$ cat src/rtl/phasegen_ext.sv
// phasegen_ext
// Instruction-phase generator. Produces a one-hot phase vector of NPHASE
// phases and sequences it from console commands: free run, single
// instruction and single phase. Other features:
//   - memory-stall hold
//   - graceful stop at an instruction boundary
//   - halt-on-instruction from the decoder
//   - retired-instruction counter
//   - end-of-instruction pulse
//
// Ports:
//   clock       rising-edge clock, single domain
//   reset       synchronous active-high reset
//   run         1-cycle pulse: start from STOP, or request stop while RUN
//   step_phase  1-cycle pulse: advance exactly one phase (STOP only)
//   step_inst   1-cycle pulse: finish the current instruction (STOP only)
//   stall       level: hold the current phase this cycle
//   halt        level: stop once the current instruction completes (RUN)
//   cstate      one-hot phase vector; bit 0 = first phase, bit NPHASE-1 = last
//   running     high whenever the sequencer is not stopped
//   inst_end    1-cycle pulse the cycle after the last phase completed
//   inst_count  retired-instruction count, wraps modulo 2^CNT_W

module phasegen_ext #(
    parameter int NPHASE = 4,
    parameter int CNT_W  = 16
) (
    input  logic              clock,
    input  logic              reset,
    input  logic              run,
    input  logic              step_phase,
    input  logic              step_inst,
    input  logic              stall,
    input  logic              halt,
    output logic [NPHASE-1:0] cstate,
    output logic              running,
    output logic              inst_end,
    output logic [CNT_W-1:0]  inst_count
);

    typedef enum logic [2:0] {
        STOP,
        RUN,
        STEP_INST,
        STEP_PHASE,
        DRAIN
    } state_t;

    state_t            state;
    state_t            state_nxt;
    logic [NPHASE-1:0] cstate_nxt;
    logic              adv;
    logic              stop_at_first;
    logic              step;
    logic              wrap;

    // Decide whether the phase vector moves this cycle and where the
    // sequencer goes next. A run request while RUN sits on phase 0 stops
    // before the next instruction starts. That stop does not advance, and
    // it is honoured even during a stall. A run request on any later phase
    // drains the current instruction instead. If that same cycle already
    // completes the instruction, there is nothing left to drain, so the
    // sequencer stops directly.
    always_comb begin
        state_nxt     = state;
        adv           = (state != STOP) && !stall;
        stop_at_first = (state == RUN) && run && cstate[0];
        step          = adv && !stop_at_first;
        wrap          = step && cstate[NPHASE-1];
        cstate_nxt    = step ? {cstate[NPHASE-2:0], cstate[NPHASE-1]} : cstate;

        case (state)
            STOP: begin
                if (run)
                    state_nxt = RUN;
                else if (step_inst)
                    state_nxt = STEP_INST;
                else if (step_phase)
                    state_nxt = STEP_PHASE;
            end
            RUN: begin
                if (run) begin
                    if (cstate[0] || wrap)
                        state_nxt = STOP;
                    else
                        state_nxt = DRAIN;
                end else if (wrap && halt) begin
                    state_nxt = STOP;
                end
            end
            DRAIN, STEP_INST: begin
                if (wrap)
                    state_nxt = STOP;
            end
            STEP_PHASE: begin
                if (adv)
                    state_nxt = STOP;
            end
            default: state_nxt = STOP;
        endcase
    end

    // State, phase vector, end pulse and retired count. A reset in the
    // middle of an instruction throws that instruction away uncounted.
    always_ff @(posedge clock) begin
        if (reset) begin
            state      <= STOP;
            cstate     <= {{(NPHASE-1){1'b0}}, 1'b1};
            inst_end   <= 1'b0;
            inst_count <= '0;
        end else begin
            state    <= state_nxt;
            cstate   <= cstate_nxt;
            inst_end <= wrap;
            if (wrap)
                inst_count <= inst_count + {{(CNT_W-1){1'b0}}, 1'b1};
        end
    end

    assign running = (state != STOP);

endmodule

$ cat config.mk
export PLATFORM = asap7
export DESIGN_NAME = phasegen_ext
export DESIGN_NICKNAME = d
export VERILOG_FILES = /design/src/rtl/phasegen_ext.sv
export SDC_FILE = /design/constraint.sdc
export NUM_CORES = 1
export LEC_CHECK = 0
export BUFFER_PORTS_ARGS = -buffer_cell BUFx2_ASAP7_75t_R
export CAP_MARGIN = 5
export CORE_UTILIZATION = 55
export CORNER = BC
export CTS_CLUSTER_DIAMETER = 25
export CTS_CLUSTER_SIZE = 24
export DETAILED_ROUTE_END_ITERATION = 8
export PLACE_DENSITY = 0.84
export REMOVE_ABC_BUFFERS = 1
export SETUP_SLACK_MARGIN = 40.0
export SLEW_MARGIN = 30
export SYNTH_ARGS = -nofsm -noshare
export SYNTH_HDL_FRONTEND = slang
export SYNTH_SLANG_ARGS = --single-unit
$ cat constraint.sdc
# times in ps, capacitances in fF
create_clock -name clock -period 200 [get_ports clock]
set_input_delay 10 -clock clock [delete_from_list [all_inputs] [get_ports clock]]
set_output_delay 10 -clock clock [all_outputs]
set_load 1 [all_outputs]
==> flow_summary.toml, run 1 <==
[critical_path]
worst-r2r-setup-slack_ps = 28
max_stage_delay_ps = 44
critPathBufInv = 1
critPathMaxFanout = 8
start_kind = "flop"
crit_type = "reg2reg"
r2r_end = "inst_count[9]"
crit_path_cell_trace = "OR2x6 > OR5x2 > INVx2 > AND5x1 > AO21x2"
rr_startpoint = "inst_count[3]"
slowest_stage = "OR5x2"
required_ps = 229
crit_arrival_ps = 201
worstSetupEndpointType = "flop"
crit_start = "inst_count[3]"
reg2reg_depth = 5
path_delay_family = "simple AND/OR/NAND/NOR gates"

[floorplanning]
io_pins = 29
dieHeight_um = 7.781
num_rows = 21
initial_utilization = 0.5665
die_x_um = 7.781
fp.coreArea_um2 = 32.46
die-area_um2 = 60.54

[drt]
num_vias = 1475
drtIter0Drc = 17
drc = 0
wl_um = 358
wl_per_cell_um = 1.498
viasPerCell = 6.172
ant_nets = 0
firstDrtPassIters = 2

[power_and_ir_drop]
p_comb_frac = 0.384
power.clock.fraction = 0.175
netSwitchingPower_mw = 0.1604
switching_share = 0.3186
peakVddDrop_mv = 9.935
seqPwrFrac = 0.441
intPower_mw = 0.3431
powerDensity_nw_per_um2 = 21700
power.leakage_nw = 15.39

[timing]
slew_headroom = 0.8343
hold_viol = 0
timing.final.ws_setup_ps = 28.04
slew_viol_final = 0
tns_ps = 0
tightest_slew_ps = 53.03
period_share = 0.8598
final-setup-viol-count = 0
max_freq_mhz = 5815
fin_skew_ps = 3.110
fin_crit_ps = 172.0
rsz0062_at_grt = "yes"
hold_slack_ps = 10.36

[clocking]
cts_buffer_depth = 2
htree_levels = 1
cts-root-buf = "BUFx2"
cts_tree = "done"
path_clk_slew_ps = 29
cts.sinks = 24
cts_inserted_buffers = 3
insertion_delay_ps = 36

[final_layout]
synthToLayoutAreaGrowth_pct = 26.25
final_area_um2 = 23.21
nets = 205
final_common_cell = "BUFx2"
drive_gt1_frac = 0.3959
diodes = 0
fillCellCount = 182
utilization = 0.7152
final_cell_mix = "BUFx2 (33), INVx1 (31), DFFHQNx1 (24)"

[global_routing]
overflow = 0
grt_max_degree = 14
groute.usage.overall = 0.07721
grt_pass1_wl_um = 603
grt_pass1_vias = 1449

[place]
io_buffer_count = 28
place_congestion = 0.4829
dp.final_hpwl_um = 254.3
dp_slack_ps = 12.47
dpl_cell_area_um2 = 21.64

[synth]
syn_avg_cell_area_um2 = 0.1210
yosysWarnings = 1
synth_cell_types = 30
synth-seq-cells = 24
synthCells = 152
synth-seq-area-share = 0.3807
netlist_area_um2 = 18.39

[min_path]
whs_path_depth = 3
holdCritStartpoint = "stall"
hold_end = "cstate[0]"
hold_class = "in2reg"

[status]
outcome = "finished, final reports clean"

[job]
max-cap-violations = 0
-- power by group through the flow --
stage / clock network (mW) / logic (mW) / registers [mW]
3_3_place_gp: 0 / 0.157 / 0.231
2_1_floorplan: 0 / 0.111 / 0.237
5_1_grt: 0.0926 / 0.201 / 0.223
4_1_cts: 0.0883 / 0.182 / 0.222
3_5_place_dp: 0 / 0.159 / 0.232
6_report: 0.0883 / 0.193 / 0.222
-- logic make-up (layout without fill, tap and decap cells) --
logic type             Yosys count  count (layout)  synth area share
AND/OR/NAND/NOR                 54              54            0.2815
XOR/XNOR                         2               2           0.01745
flip-flops                      24              24            0.3807
AO/OA/AOI/OAI                   33              33            0.2109
buffers and inverters           39              84            0.1094
-- flip-flops by register name (all words and copies together), names as in the netlist --
signal      flops
inst_count     16
cstate          4
state           3
inst_end        1
-- layer usage --
layer,up-vias,GRT usage,wire (µm)
M7,-,0,0
M2,786,0.1521,132
M6,0,0,0
M4,14,0.02661,30
M3,71,0.1730,185
M5,0,0.02253,10
M1,604,-,-
-- layout make-up --
type | instances | area, µm² | share of cell area
multi-input cells | 89 | 9.506 | 0.4095
flip-flops and latches | 24 | 6.998 | 0.3015
inverters | 33 | 1.473 | 0.06344
well taps | 42 | 1.225 | 0.05276
clock buffers | 4 | 0.3353 | 0.01445
repair buffers | 47 | 3.674 | 0.1583
-- cells in the mapped netlist --
master,count,share of area
OR2x2,1,0.0048
OR4x1,6,0.033
AND2x2,4,0.019
AND3x2,1,0.0056
AO21x2,3,0.017
AOI211x1,1,0.0095
AND3x1,11,0.052
NAND2x1,4,0.019
NOR2x1,11,0.052
AO21x1,12,0.057
OR3x1,5,0.024
OR2x6,1,0.0095
AND5x1,2,0.013
AO211x2,2,0.025
AO31x2,1,0.013
INVx2,2,0.0063
INVx1,31,0.074
OA21x2,3,0.017
DFFHQNx1,24,0.38
BUFx6f,1,0.0079
BUFx3,2,0.0095
AO221x1,2,0.016
BUFx2,3,0.012
OAI21x1,2,0.013
XNOR2x2,2,0.017
OA211x2,5,0.032
AOI21x1,2,0.013
OR5x1,2,0.013
NAND3x1,1,0.0087
AND4x1,5,0.028
-- worst min-delay path, cell delays in order --
cell and delay, ps:
BUFx2 18, NOR2x1 12, AO221x1 19
-- per-stage QoR --
stage | std cells | power (mW)
final | 239 | 0.5036
after CTS | 235 | 0.4925
after detailed placement | 222 | 0.3906
after floorplan | 146 | 0.3488
after global placement | 222 | 0.3886
after global routing | 239 | 0.5172
-- how the worst max path moves through the flow --
stage,endpoint,slack (ps),depth (start not counted)
2_1_floorplan,inst_count[9],13,5
3_3_place_gp,inst_count[9],15,5
3_5_place_dp,inst_count[9],12,5
4_1_cts,inst_count[9],28,5
5_1_grt,inst_count[9],24,5
6_report,inst_count[9],28,5
-- what timing repair did --
item / 4_1_cts / 5_1_grt
endpoints found under the hold margin: 1 / 0
resized for setup: 2 / 2
pin swaps: 11 / 11
setup buffers: 6 / 4
hold buffers: 2 / 0
endpoints found under the setup margin: 15 / 17
gates cloned: 1 / 0
No activity file was read; power rests on OpenSTA's default activity.
==> run 2, diff against run 1 <==
--- a/config.mk
+++ b/config.mk
@@ -7,12 +7,12 @@
 export LEC_CHECK = 0
 export BUFFER_PORTS_ARGS = -buffer_cell BUFx2_ASAP7_75t_R
 export CAP_MARGIN = 5
-export CORE_UTILIZATION = 55
+export CORE_UTILIZATION = 40
 export CORNER = BC
 export CTS_CLUSTER_DIAMETER = 25
 export CTS_CLUSTER_SIZE = 24
 export DETAILED_ROUTE_END_ITERATION = 8
-export PLACE_DENSITY = 0.84
+export PLACE_DENSITY = 0.66
 export REMOVE_ABC_BUFFERS = 1
 export SETUP_SLACK_MARGIN = 40.0
 export SLEW_MARGIN = 30
==> flow_summary.toml, run 2 (synthesized netlist as in run 1, its figures left out) <==
[status]
outcome = "finished, final reports clean"

[job]
max-cap-violations = 0

[drt]
ant_nets = 0
wl_per_cell_um = 1.385
drtIter0Drc = 13
num_vias = 1429
firstDrtPassIters = 3
drc = 0
wl_um = 342
viasPerCell = 5.785

[timing]
final-setup-viol-count = 0
slew_viol_final = 0
hold_viol = 0
max_freq_mhz = 5830
fin_skew_ps = 2.683
timing.final.ws_setup_ps = 28.48
tightest_slew_ps = 75.41
fin_crit_ps = 171.5
rsz0062_at_grt = "yes"
hold_slack_ps = 0.7958
tns_ps = 0
slew_headroom = 0.7644
period_share = 0.8576

[critical_path]
worst-r2r-setup-slack_ps = 28
critPathMaxFanout = 8
worstSetupEndpointType = "flop"
rr_startpoint = "inst_count[3]"
max_stage_delay_ps = 44
path_delay_family = "simple AND/OR/NAND/NOR gates"
start_kind = "flop"
r2r_end = "inst_count[9]"
crit_type = "reg2reg"
reg2reg_depth = 5
slowest_stage = "OR5x2"
crit_arrival_ps = 200
crit_path_cell_trace = "OR2x6 > OR5x2 > INVx2 > AND5x1 > AO21x2"
critPathBufInv = 1
required_ps = 228

[final_layout]
final_common_cell = "BUFx2"
largest_register = "inst_count"
largest_reg_flops = 16
multi_input_area_um2 = 9.579
nets = 208
final_cells = 247
regArea_um2 = 6.998
diodes = 0
fillCellCount = 244
final_cell_mix = "BUFx2 (32), INVx1 (29), DFFHQNx1 (24)"
synthToLayoutAreaGrowth_pct = 28.63
top_regs = "inst_count (16), cstate (4), state (3)"
drive_gt1_frac = 0.4171

[power_and_ir_drop]
power.leakage_nw = 15.88
powerDensity_nw_per_um2 = 21130
peakVddDrop_mv = 4.891

[place]
dp.final_hpwl_um = 248.6
io_buffer_count = 28
place_congestion = 0.5058
dp_cells = 228
dp_slack_ps = 12.49

[global_routing]
grt_pass1_wl_um = 592
overflow = 0
grt_pass1_vias = 1386
grt_max_degree = 16
groute.usage.overall = 0.05810

[clocking]
cts_tree = "done"
path_clk_slew_ps = 28
cts.sinks = 24
cts_buffer_depth = 2
cts_inserted_buffers = 3
htree_levels = 1
insertion_delay_ps = 35
cts-root-buf = "BUFx2"

[floorplanning]
fp.coreArea_um2 = 43.74
dieHeight_um = 8.779
die-area_um2 = 77.07
num_rows = 24
initial_utilization = 0.4203
io_pins = 29
die_x_um = 8.779

[min_path]
holdCritStartpoint = "reset"
hold_class = "in2reg"
whs_path_depth = 2
hold_end = "cstate[0]"
## run 2: cell count changes in the layout (fill, tap and decap cells not counted), sizes merged
cell	previous run	this run
BUF	51	53
## run 2: power breakdown
group | leakage [nW] | internal [mW] | switching (mW)
registers | 3.92 | 0.210 | 0.0120
clock network | 0.130 | 0.0207 | 0.0512
logic | 11.8 | 0.111 | 0.0945
total | 15.9 | 0.342 | 0.158
## run 2: worst register-to-register path, delay by kind of cell (launching register included)
kind / cells / stage delay [ps]
and+or+nand+nor: 3 / 94
DFF: 1 / 44
buffers and inverters: 1 / 14
AOI/OAI and AO/OA: 1 / 13
## run 2: how the worst max path moves through the flow
| stage | startpoint | to | slack [ps] | cells past startpoint |
|---|---|---|---|---|
| final | inst_count[3] | inst_count[9] | 28 | 5 |
| after global routing | inst_count[3] | inst_count[9] | 24 | 5 |
| after CTS | inst_count[3] | inst_count[9] | 29 | 5 |
| after detailed placement | inst_count[2] | inst_count[9] | 12 | 5 |
| after global placement | inst_count[2] | inst_count[9] | 15 | 5 |
| after floorplan | inst_count[2] | inst_count[9] | 13 | 5 |
## run 2: layer usage
layer	up-vias	part of all wire	GRT usage	wire length, µm
M6	0	0	0	0
M3	69	0.47	0.1125	161
M2	742	0.40	0.1294	137
M7	-	0	0	0
M5	0	0.026	0.01403	9
M4	9	0.096	0.02627	33
M1	609	-	-	-
## run 2: what timing repair did
item	in CTS	in global routing
setup buffers	9	5
cloned	1	0
setup endpoints to repair	14	15
hold buffers	1	0
pin swaps	10	10
endpoints found under the hold margin	1	0
resized for setup	2	6
## run 2: per-stage QoR
| stage | power [mW] | area [µm²] | util |
|---|---|---|---|
| floorplan | 0.3488 | 17.85 | - |
| global placement | 0.3903 | 21.81 | 0.4987 |
| detailed placement | 0.3903 | 21.81 | 0.4987 |
| CTS | 0.4766 | 22.99 | 0.5257 |
| global route | 0.5175 | 23.65 | 0.5407 |
| finish | 0.4998 | 23.65 | 0.5407 |
## run 2: layout make-up
class                   instances  area share
multi-input cells              89      0.4051
flip-flops and latches         24      0.2959
repair buffers                 50      0.1671
inverters                      33     0.06350
well taps                      48     0.05919
clock buffers                   3    0.009248
==> run 3, diff against run 2 <==
--- a/config.mk
+++ b/config.mk
@@ -5,14 +5,14 @@
 export SDC_FILE = /design/constraint.sdc
 export NUM_CORES = 1
 export LEC_CHECK = 0
-export BUFFER_PORTS_ARGS = -buffer_cell BUFx2_ASAP7_75t_R
+export BUFFER_PORTS_ARGS = -buffer_cell BUFx4_ASAP7_75t_R
 export CAP_MARGIN = 5
 export CORE_UTILIZATION = 40
 export CORNER = BC
 export CTS_CLUSTER_DIAMETER = 25
 export CTS_CLUSTER_SIZE = 24
 export DETAILED_ROUTE_END_ITERATION = 8
-export PLACE_DENSITY = 0.66
+export PLACE_DENSITY = 0.68
 export REMOVE_ABC_BUFFERS = 1
 export SETUP_SLACK_MARGIN = 40.0
 export SLEW_MARGIN = 30
==> constraint.sdc (replaced) <==
# times in ps, capacitances in fF
create_clock -name clock -period 155 [get_ports clock]
set_input_delay 7.75 -clock clock [delete_from_list [all_inputs] [get_ports clock]]
set_output_delay 7.75 -clock clock [all_outputs]
set_load 1 [all_outputs]
==> flow_summary.toml, run 3 (synthesized netlist as in run 1, its figures left out) <==
[place]
dp_cells = 251
dpl_cell_area_um2 = 24.76
place_congestion = 0.4997
io_buffer_count = 28
dp.final_hpwl_um = 294.2

[clocking]
insertion_delay_ps = 37
cts_inserted_buffers = 3
cts_buffer_depth = 2
cts-root-buf = "BUFx2"
hold_buffers = 0
cts_tree = "done"
path_clk_slew_ps = 31
htree_levels = 1
cts.sinks = 24

[timing]
fin_crit_ps = 164.8
timing.final.ws_setup_ps = -9.849
hold_slack_ps = 2.947
tightest_slew_ps = 58.30
slew_viol_final = 0
hold_viol = 0
rsz0062_at_grt = "yes"
fin_skew_ps = 3.457
max_freq_mhz = 6066
slew_headroom = 0.8178
final-setup-viol-count = 11
period_share = 1.064
tns_ps = -71.71

[final_layout]
final_common_cell = "BUFx3"
final_cell_mix = "BUFx3 (45), DFFHQNx1 (24), BUFx6f (21)"
nets = 240
synthToLayoutAreaGrowth_pct = 59.72
largest_register = "inst_count"
drive_gt1_frac = 0.5690
final_cells = 280
top_regs = "inst_count (16), cstate (4), state (3)"
largest_reg_flops = 16
diodes = 0
final_area_um2 = 29.36
fillCellCount = 222

[power_and_ir_drop]
power.leakage_nw = 24.51
peakVddDrop_mv = 6.524
powerDensity_nw_per_um2 = 25550
total_power_mw = 0.7501

[status]
violations = "negative setup slack"
outcome = "finished with violations"

[floorplanning]
fp.coreArea_um2 = 43.74
die_x_um = 8.779
initial_utilization = 0.4203
dieHeight_um = 8.779
die-area_um2 = 77.07
num_rows = 24
io_pins = 29

[drt]
wl_um = 417
drtIter0Drc = 28
firstDrtPassIters = 2
wl_per_cell_um = 1.489
viasPerCell = 5.775
wl_m2_um = 157
drc = 0
ant_nets = 0
wl_m3_um = 215
route.m4.wl_um = 36
num_vias = 1617

[critical_path]
crit_arrival_ps = 194
required_ps = 184
worst-r2r-setup-slack_ps = -10
start_kind = "flop"
reg2reg_depth = 6
r2r_end = "inst_count[10]"
crit_type = "reg2reg"
crit_path_cell_trace = "OR2x6 > OR5x1 > BUFx6f > INVx4 > AO31x2 > AND3x2"
crit_start = "inst_count[2]"
rr_startpoint = "inst_count[2]"
critPathMaxFanout = 8
crit_path_end = "inst_count[10]"
max_stage_delay_ps = 44
worstSetupEndpointType = "flop"
slowest_stage = "DFFHQNx1"

[global_routing]
grt_max_degree = 14
grt_pass1_vias = 1630
grt_pass1_wl_um = 713
groute.usage.overall = 0.07034
overflow = 0

[job]
max-cap-violations = 0

[min_path]
hold_class = "in2reg"
[run 3: changes by cell type in the layout (fill, tap and decap cells not counted), moves of 7 or more]
cell    delta
BUFx2     -29
BUFx3     +24
BUFx6f    +21
INVx1     -11
BUFx4f    +10
BUFx4      +7
[run 3: critical path, delay by kind of cell, from the launching register on]
kind	cells	cell delay, ps
DFF	1	44
AOI/OAI and AO/OA	1	15
and+or+nand+nor	3	70
buffers and inverters	2	26
[run 3: metrics by stage]
step / util / worst slack [ps]
2_1_floorplan: - / -31.68
3_5_place_dp: 0.5660 / -23.02
6_report: 0.6713 / -9.849
4_1_cts: 0.6613 / -12.52
5_1_grt: 0.6713 / -12.96
3_3_place_gp: 0.5660 / -20.52
[run 3: report_power, final]
group,switching (mW),internal (mW)
Combinational,0.145,0.206
Clock,0.0726,0.0420
Sequential,0.0138,0.271
[run 3: area by class of cell]
class,instances,area (µm²),area share
Tap cell,48,1.400,0.04767
Multi-Input combinational cell,89,10.05,0.3421
Sequential cell,24,6.998,0.2383
Inverter,33,1.823,0.06207
Timing Repair Buffer,82,8.763,0.2984
Clock buffer,4,0.3353,0.01142
[run 3: layer usage]
metal | track usage | vias up | share of wire
M3 | 0.1447 | 86 | 0.52
M2 | 0.1533 | 846 | 0.38
M4 | 0.02681 | 11 | 0.086
M7 | 0 | - | 0
M5 | 0.01459 | 0 | 0.017
M1 | - | 674 | -
M6 | 0 | 0 | 0
[run 3: worst min-delay path by stage]
| stage | from | end | cells past startpoint |
|---|---|---|---|
| CTS | reset | inst_end | 3 |
| global route | reset | inst_end | 3 |
| finish | reset | inst_end | 3 |
| detailed placement | inst_count[13] | inst_count[13] | 1 |
| global placement | inst_count[13] | inst_count[13] | 1 |
| floorplan | reset | inst_end | 1 |
[run 3: timing repair]
item                       in CTS  in global routing
hold endpoints to repair        0                  0
pin swaps                      19                 12
setup endpoints to repair      45                 45
setup buffers                  22                  2
gates cloned                    1                  0
resized for setup              66                  9
